==> config.mk <==
export PLATFORM = asap7
export DESIGN_NAME = wave_capture_ctrl_flat
export DESIGN_NICKNAME = d
export VERILOG_FILES = /design/src/rtl/wave_capture_if.sv /design/src/rtl/wave_capture_ctrl.sv /design/src/flat_wrapper.sv
export SDC_FILE = /design/constraint.sdc
export NUM_CORES = 1
export LEC_CHECK = 0
export ABC_CLOCK_PERIOD_IN_PS = 572
export BUFFER_PORTS_ARGS = -buffer_cell BUFx4_ASAP7_75t_R
export CELL_PAD_IN_SITES_DETAIL_PLACEMENT = 0
export CELL_PAD_IN_SITES_GLOBAL_PLACEMENT = 2
export CORE_MARGIN = 1
export CORE_UTILIZATION = 38
export CORNER = TC
export DETAILED_ROUTE_END_ITERATION = 12
export PLACE_DENSITY = 0.93
export SLEW_MARGIN = 20
export SYNTH_ARGS = -nofsm -noshare
export SYNTH_HDL_FRONTEND = slang
export SYNTH_SLANG_ARGS = --single-unit
==> constraint.sdc <==
# times in ps, capacitances in fF
create_clock -name clk_sample -period 572 [get_ports clk_sample]
set_input_delay 114.4 -clock clk_sample [delete_from_list [all_inputs] [get_ports clk_sample]]
set_output_delay 114.4 -clock clk_sample [all_outputs]
set_load 5 [all_outputs]
==> src/rtl/wave_capture_if.sv <==
// Bundles the sample-source input and the sample-memory write bus of the
// waveform capture scheduler. The controller uses the master view; the environment uses the slave view.
interface wave_capture_if #(
    parameter int DW = 10,
    parameter int AW = 10
);
    logic          sample_valid;
    logic [DW-1:0] wave_sample;
    logic          wr_en;
    logic [AW-1:0] wr_addr;
    logic [DW-1:0] wr_data;
    logic          wr_bank;
    logic          rd_bank;
    logic          frame_done;

    modport master (
        input  sample_valid, wave_sample,
        output wr_en, wr_addr, wr_data, wr_bank, rd_bank, frame_done
    );

    modport slave (
        output sample_valid, wave_sample,
        input  wr_en, wr_addr, wr_data, wr_bank, rd_bank, frame_done
    );
endinterface

==> src/rtl/wave_capture_ctrl.sv <==
// Ping-pong capture scheduler: arms on a rising-edge trigger (or auto timeout), decimates,
// writes one frame of COLS samples into the write bank, then swaps banks for the display.
module wave_capture_ctrl #(
    parameter int COLS       = 640,
    parameter int DW         = 10,
    parameter int TRIG_LEVEL = 512,
    parameter int TIMEOUT    = 2000
) (
    input  logic                  clk_sample,
    input  logic                  rst_n,
    wave_capture_if.master        bus,
    input  logic                  freeze,
    input  logic                  trig_mode,
    input  logic [3:0]            decim,
    output logic [1:0]            state,
    output logic                  triggered
);
    localparam int AW = 10;
    localparam int TW = $clog2(TIMEOUT);
    localparam logic [DW-1:0] TRIG      = DW'(TRIG_LEVEL);
    localparam logic [TW-1:0] TO_LAST   = TW'(TIMEOUT - 1);
    localparam logic [AW-1:0] LAST_ADDR = AW'(COLS - 1);

    typedef enum logic [1:0] {
        ST_ARM     = 2'b00,
        ST_CAPTURE = 2'b01,
        ST_FROZEN  = 2'b10
    } state_t;

    state_t        state_q, state_d;
    logic [3:0]    dec_cnt_q, dec_cnt_d;
    logic [TW-1:0] to_cnt_q, to_cnt_d;
    logic [DW-1:0] prev_q, prev_d;
    logic          wr_en_q, wr_en_d;
    logic [AW-1:0] wr_addr_q, wr_addr_d;
    logic [DW-1:0] wr_data_q, wr_data_d;
    logic          wr_bank_q, wr_bank_d;
    logic          rd_bank_q, rd_bank_d;
    logic          frame_done_q, frame_done_d;
    logic          triggered_q, triggered_d;

    logic accepted;
    logic rising;
    logic forced;

    always_comb begin
        accepted = bus.sample_valid && (dec_cnt_q == 4'd0);
        rising   = (prev_q < TRIG) && (bus.wave_sample >= TRIG);
        forced   = !trig_mode && (to_cnt_q == TO_LAST);

        state_d      = state_q;
        dec_cnt_d    = dec_cnt_q;
        to_cnt_d     = to_cnt_q;
        prev_d       = prev_q;
        wr_en_d      = 1'b0;
        wr_addr_d    = wr_addr_q;
        wr_data_d    = wr_data_q;
        wr_bank_d    = wr_bank_q;
        rd_bank_d    = rd_bank_q;
        frame_done_d = 1'b0;

        // Decimation and trigger history run in every state, including FROZEN.
        if (bus.sample_valid) begin
            dec_cnt_d = accepted ? decim : dec_cnt_q - 4'd1;
        end
        if (accepted) begin
            prev_d = bus.wave_sample;
        end

        case (state_q)
            ST_ARM: begin
                if (freeze) begin
                    state_d  = ST_FROZEN;
                    to_cnt_d = '0;
                end else if (accepted) begin
                    if (rising || forced) begin
                        state_d   = ST_CAPTURE;
                        wr_en_d   = 1'b1;
                        wr_addr_d = '0;
                        wr_data_d = bus.wave_sample;
                        to_cnt_d  = '0;
                    end else begin
                        to_cnt_d = to_cnt_q + 1'b1;
                    end
                end
                if (trig_mode) begin
                    to_cnt_d = '0;
                end
            end
            ST_CAPTURE: begin
                // The cycle after the last column write always completes the swap,
                // even if freeze arrives together with it.
                if (wr_addr_q == LAST_ADDR) begin
                    frame_done_d = 1'b1;
                    rd_bank_d    = wr_bank_q;
                    wr_bank_d    = ~wr_bank_q;
                    wr_addr_d    = '0;
                    state_d      = freeze ? ST_FROZEN : ST_ARM;
                end else if (freeze) begin
                    state_d = ST_FROZEN;
                end else if (accepted) begin
                    wr_en_d   = 1'b1;
                    wr_addr_d = wr_addr_q + 1'b1;
                    wr_data_d = bus.wave_sample;
                end
            end
            ST_FROZEN: begin
                if (!freeze) begin
                    state_d   = ST_ARM;
                    wr_addr_d = '0;
                    to_cnt_d  = '0;
                end
            end
            default: begin
                state_d = ST_ARM;
            end
        endcase

        triggered_d = (state_d == ST_CAPTURE);
    end

    always_ff @(posedge clk_sample) begin
        if (!rst_n) begin
            state_q      <= ST_ARM;
            dec_cnt_q    <= 4'd0;
            to_cnt_q     <= '0;
            prev_q       <= '0;
            wr_en_q      <= 1'b0;
            wr_addr_q    <= '0;
            wr_data_q    <= '0;
            wr_bank_q    <= 1'b0;
            rd_bank_q    <= 1'b1;
            frame_done_q <= 1'b0;
            triggered_q  <= 1'b0;
        end else begin
            state_q      <= state_d;
            dec_cnt_q    <= dec_cnt_d;
            to_cnt_q     <= to_cnt_d;
            prev_q       <= prev_d;
            wr_en_q      <= wr_en_d;
            wr_addr_q    <= wr_addr_d;
            wr_data_q    <= wr_data_d;
            wr_bank_q    <= wr_bank_d;
            rd_bank_q    <= rd_bank_d;
            frame_done_q <= frame_done_d;
            triggered_q  <= triggered_d;
        end
    end

    assign bus.wr_en      = wr_en_q;
    assign bus.wr_addr    = wr_addr_q;
    assign bus.wr_data    = wr_data_q;
    assign bus.wr_bank    = wr_bank_q;
    assign bus.rd_bank    = rd_bank_q;
    assign bus.frame_done = frame_done_q;
    assign state          = state_q;
    assign triggered      = triggered_q;

endmodule

==> src/flat_wrapper.sv <==
// flat-port wrapper written by rule: the top's interface ports become plain ports
module wave_capture_ctrl_flat 
#(
    parameter int COLS       = 640,
    parameter int DW         = 10,
    parameter int TRIG_LEVEL = 512,
    parameter int TIMEOUT    = 2000
)
  (clk_sample, rst_n, freeze, trig_mode, decim, state, triggered, bus_sample_valid, bus_wave_sample, bus_wr_en, bus_wr_addr, bus_wr_data, bus_wr_bank, bus_rd_bank, bus_frame_done);
  wave_capture_if #(.DW(DW), .AW(10)) bus_i ();
  input  logic clk_sample;
  input  logic rst_n;
  input  logic freeze;
  input  logic trig_mode;
  input  logic [3:0] decim;
  output logic [1:0] state;
  output logic triggered;
  input wire logic [$bits(bus_i.sample_valid)-1:0] bus_sample_valid;
  input wire logic [$bits(bus_i.wave_sample)-1:0] bus_wave_sample;
  output wire logic [$bits(bus_i.wr_en)-1:0] bus_wr_en;
  output wire logic [$bits(bus_i.wr_addr)-1:0] bus_wr_addr;
  output wire logic [$bits(bus_i.wr_data)-1:0] bus_wr_data;
  output wire logic [$bits(bus_i.wr_bank)-1:0] bus_wr_bank;
  output wire logic [$bits(bus_i.rd_bank)-1:0] bus_rd_bank;
  output wire logic [$bits(bus_i.frame_done)-1:0] bus_frame_done;
  assign bus_i.sample_valid = bus_sample_valid;
  assign bus_i.wave_sample = bus_wave_sample;
  assign bus_wr_en = bus_i.wr_en;
  assign bus_wr_addr = bus_i.wr_addr;
  assign bus_wr_data = bus_i.wr_data;
  assign bus_wr_bank = bus_i.wr_bank;
  assign bus_rd_bank = bus_i.rd_bank;
  assign bus_frame_done = bus_i.frame_done;
  wave_capture_ctrl #(.COLS(COLS), .DW(DW), .TRIG_LEVEL(TRIG_LEVEL), .TIMEOUT(TIMEOUT)) u_core (.clk_sample(clk_sample), .rst_n(rst_n), .bus(bus_i), .freeze(freeze), .trig_mode(trig_mode), .decim(decim), .state(state), .triggered(triggered));
endmodule
==> results.cfg <==
[logic_synthesis]
synth_comb_area_leader = simple AND/OR/NAND/NOR gates
synth_nets = 282
synth.avg_cell_area_sq_um = 0.124
syn-cell-area_sq_um = 32.6
yosysSeqAreaShare = 0.376
synth-adder-area-share = 0
synth-seq-cells = 42
synth-xor-area-share = 0.0492
yosys.area_share.simple = 0.298
yosysWarnings = 1
synthCells = 263
synth_cell_types = 27
synth_compound_area_frac = 0.195

[timing]
setup_tns_ps = 0
finalCriticalPeriod_ps = 328
tightest_slew_ps = 83.2
timing.slew.headroom = 0.740
fmax_ghz = 3.05
min_period_over_period = 0.573
rsz0062_at_grt = false
setup_viol = 0
finClkSkew_ps = 5.03
drv_slew = 0
hold_violations = 0

[layout]
diodes = 0
final_nets = 321
layout_common_cells = BUFx4, DFFHQNx1, INVx1
area_growth_pct = 18.5
layout_commonest_cell = BUFx4
n_fill_cell = 448
drive_gt1_frac = 0.409
stdcell_count = 369

[worst_setup_path]
r2r_end = u_core.to_cnt_q[6]
path_class = flop to output pin
startpoint_type = flop
path_cells = INVx1 > BUFx4
crit_path_top_delay_cell = DFFHQNx1
timing.critical_path.slowest_cell_delay_ps = 92
required_ps = 458
r2r_start = u_core.dec_cnt_q[3]
crit_start = u_core.state[1]
worstSetupEndpoint = state[1]
crit_path_end_kind = output pin
reg2regPathDepth = 5
cp_data_arrival_time_ps = 214
r2r_slack_ps = 257
cp_max_fo = 11

[cts]
clock_path_buffers = 2
cts_made_buffers = 5
hold_buffers = 0
path_clk_slew_ps = 40
clock-sinks = 42
cts_root_buf = BUFx2
tritoncts = done
clk_latency_ps = 55
cts_resized = 0
cts.htree.levels = 2
postCtsSetupRepairBufs = 0

[die]
boundaryPins = 46
die-area_sq_um = 127
die_height_um = 11.3
die_x_um = 11.3
placementRows = 33
core_area_sq_um = 81.8
start_util = 0.398

[power]
p_leak_nw = 38.7
vdd.ir_drop.worst_mv = 0.948
p_seq_frac = 0.574
p_per_area_nw_per_um2 = 4160
p_sw_w = 0.0000445
combPwrFrac = 0.167
clockPowerShare = 0.259
p_sw_frac = 0.277
p_int_w = 0.000116

[detailed_routing]
m4_wirelength_um = 66
wl_per_cell_um = 1.66
drc_errors = 0
route.vias.total = 2409
viasPerCell = 6.53
first_pass_iters = 2
wl_m2_um = 254
wl_um = 614
drt_iter0_markers = 62
wl_m3_um = 271
ant_nets = 0

[placed_design]
gp_congestion = 0.511
io_buffers = 45
post-place-cells = 361
dpl.hpwl_um = 448

[global_route]
grt_max_degree = 43
grt_overflow = 0
grt_pass1_vias = 2264
gr-usage-all-layers = 0.0606
grt_first_pass_wirelength_mm = 1.01

[run]
max_cap_viol_count = 0

[hold_path]
holdPathStages = 3
hp-class = flop to flop

[run_status]
status = finished, final reports clean
## routing by layer
layer  up-vias  share of wire  GRT usage
M7           -              0          0
M6           0              0          0
M5           0          0.033     0.0198
M4          22           0.11     0.0239
M3         130           0.44      0.109
M2        1257           0.41      0.145
M1        1000              -          -
## worst max-delay path, delay by kind of cell (launching register included)
kind	cells	cell delay [ps]
flops	1	92
buf+inv	2	67
## final cells by class
cell class / count / area, sq um / share of cell area
well taps: 66 / 1.92 / 0.0498
clock inverters: 1 / 0.0729 / 0.00189
repair buffers: 45 / 4.59 / 0.119
clock buffers: 7 / 0.510 / 0.0132
multi-input cells: 171 / 17.6 / 0.457
inverters: 37 / 1.62 / 0.0419
flip-flops and latches: 42 / 12.2 / 0.317
## logic make-up (layout without fill, tap and decap cells)
kind of cell,Yosys count,in the layout
DFF,42,42
and+or+nand+nor,103,103
AOI/OAI and AO/OA,58,58
xor gates and xnor gates,10,10
buffers and inverters,50,90
## cell usage after synthesis
| cell | instances | share of area |
|---|---|---|
| AND2x2 | 22 | 0.059 |
| AND3x1 | 16 | 0.043 |
| AND4x1 | 12 | 0.038 |
| AND5x1 | 6 | 0.021 |
| AO21x1 | 13 | 0.035 |
| AO31x2 | 1 | 0.0072 |
| AO32x1 | 5 | 0.018 |
| AOI211x1 | 1 | 0.0054 |
| AOI21x1 | 2 | 0.0072 |
| BUFx2 | 9 | 0.020 |
| BUFx3 | 3 | 0.0081 |
| BUFx6f | 1 | 0.0045 |
| DFFHQNx1 | 42 | 0.38 |
| INVx1 | 37 | 0.050 |
| NAND2x1 | 5 | 0.013 |
| NAND3x1 | 1 | 0.0049 |
| NOR2x1 | 11 | 0.030 |
| OA211x2 | 18 | 0.064 |
| OA21x2 | 15 | 0.047 |
| OAI21x1 | 3 | 0.011 |
| OR2x2 | 3 | 0.0081 |
| OR2x6 | 1 | 0.0054 |
| OR3x1 | 17 | 0.046 |
| OR4x1 | 6 | 0.019 |
| OR4x2 | 1 | 0.0036 |
| OR5x1 | 2 | 0.0072 |
| XNOR2x2 | 10 | 0.049 |
## state kept, by name (all words and copies together) (netlist names)
register,cells
u_core.bus.rd_bank,1
u_core.bus.wr_en,1
u_core.bus.wr_bank,1
u_core.to_cnt_q,11
u_core.triggered,1
u_core.bus.wr_addr,10
u_core.prev_q,1
u_core.bus.wr_data,10
u_core.state,1
u_core.bus.frame_done,1
u_core.dec_cnt_q,4
## through the flow
stage | hold WS (ps) | power [W] | instance area (sq um) | worst slack, ps | utilization
final | 66.4 | 0.000161 | 38.6 | 244 | 0.472
after global routing | 72.2 | 0.000165 | 38.6 | 236 | 0.472
after CTS | 67.3 | 0.000161 | 38.6 | 242 | 0.472
after detailed placement | 68.2 | 0.000123 | 38.0 | 192 | 0.465
after global placement | 68.3 | 0.000123 | 38.0 | 196 | 0.465
after floorplan | 72.3 | 0.000117 | 32.6 | 249 | -
## power by group through the flow
stage | clock network [W] | registers (W) | logic, W
finish | 0.0000416 | 0.0000923 | 0.0000268
global route | 0.0000441 | 0.0000925 | 0.0000281
CTS | 0.0000420 | 0.0000923 | 0.0000270
detailed placement | 0 | 0.0000963 | 0.0000270
global placement | 0 | 0.0000963 | 0.0000268
floorplan | 0 | 0.0000958 | 0.0000214
## how the worst min path moves through the flow
stage                              startpoint             endpoint
after floorplan           u_core.dec_cnt_q[1]  u_core.dec_cnt_q[1]
after global placement     u_core.bus.rd_bank   u_core.bus.rd_bank
after detailed placement   u_core.bus.rd_bank   u_core.bus.rd_bank
after CTS                  u_core.bus.rd_bank   u_core.bus.rd_bank
after global routing       u_core.bus.rd_bank   u_core.bus.rd_bank
final                      u_core.bus.rd_bank   u_core.bus.rd_bank
Power figures use the tool's default switching activity.
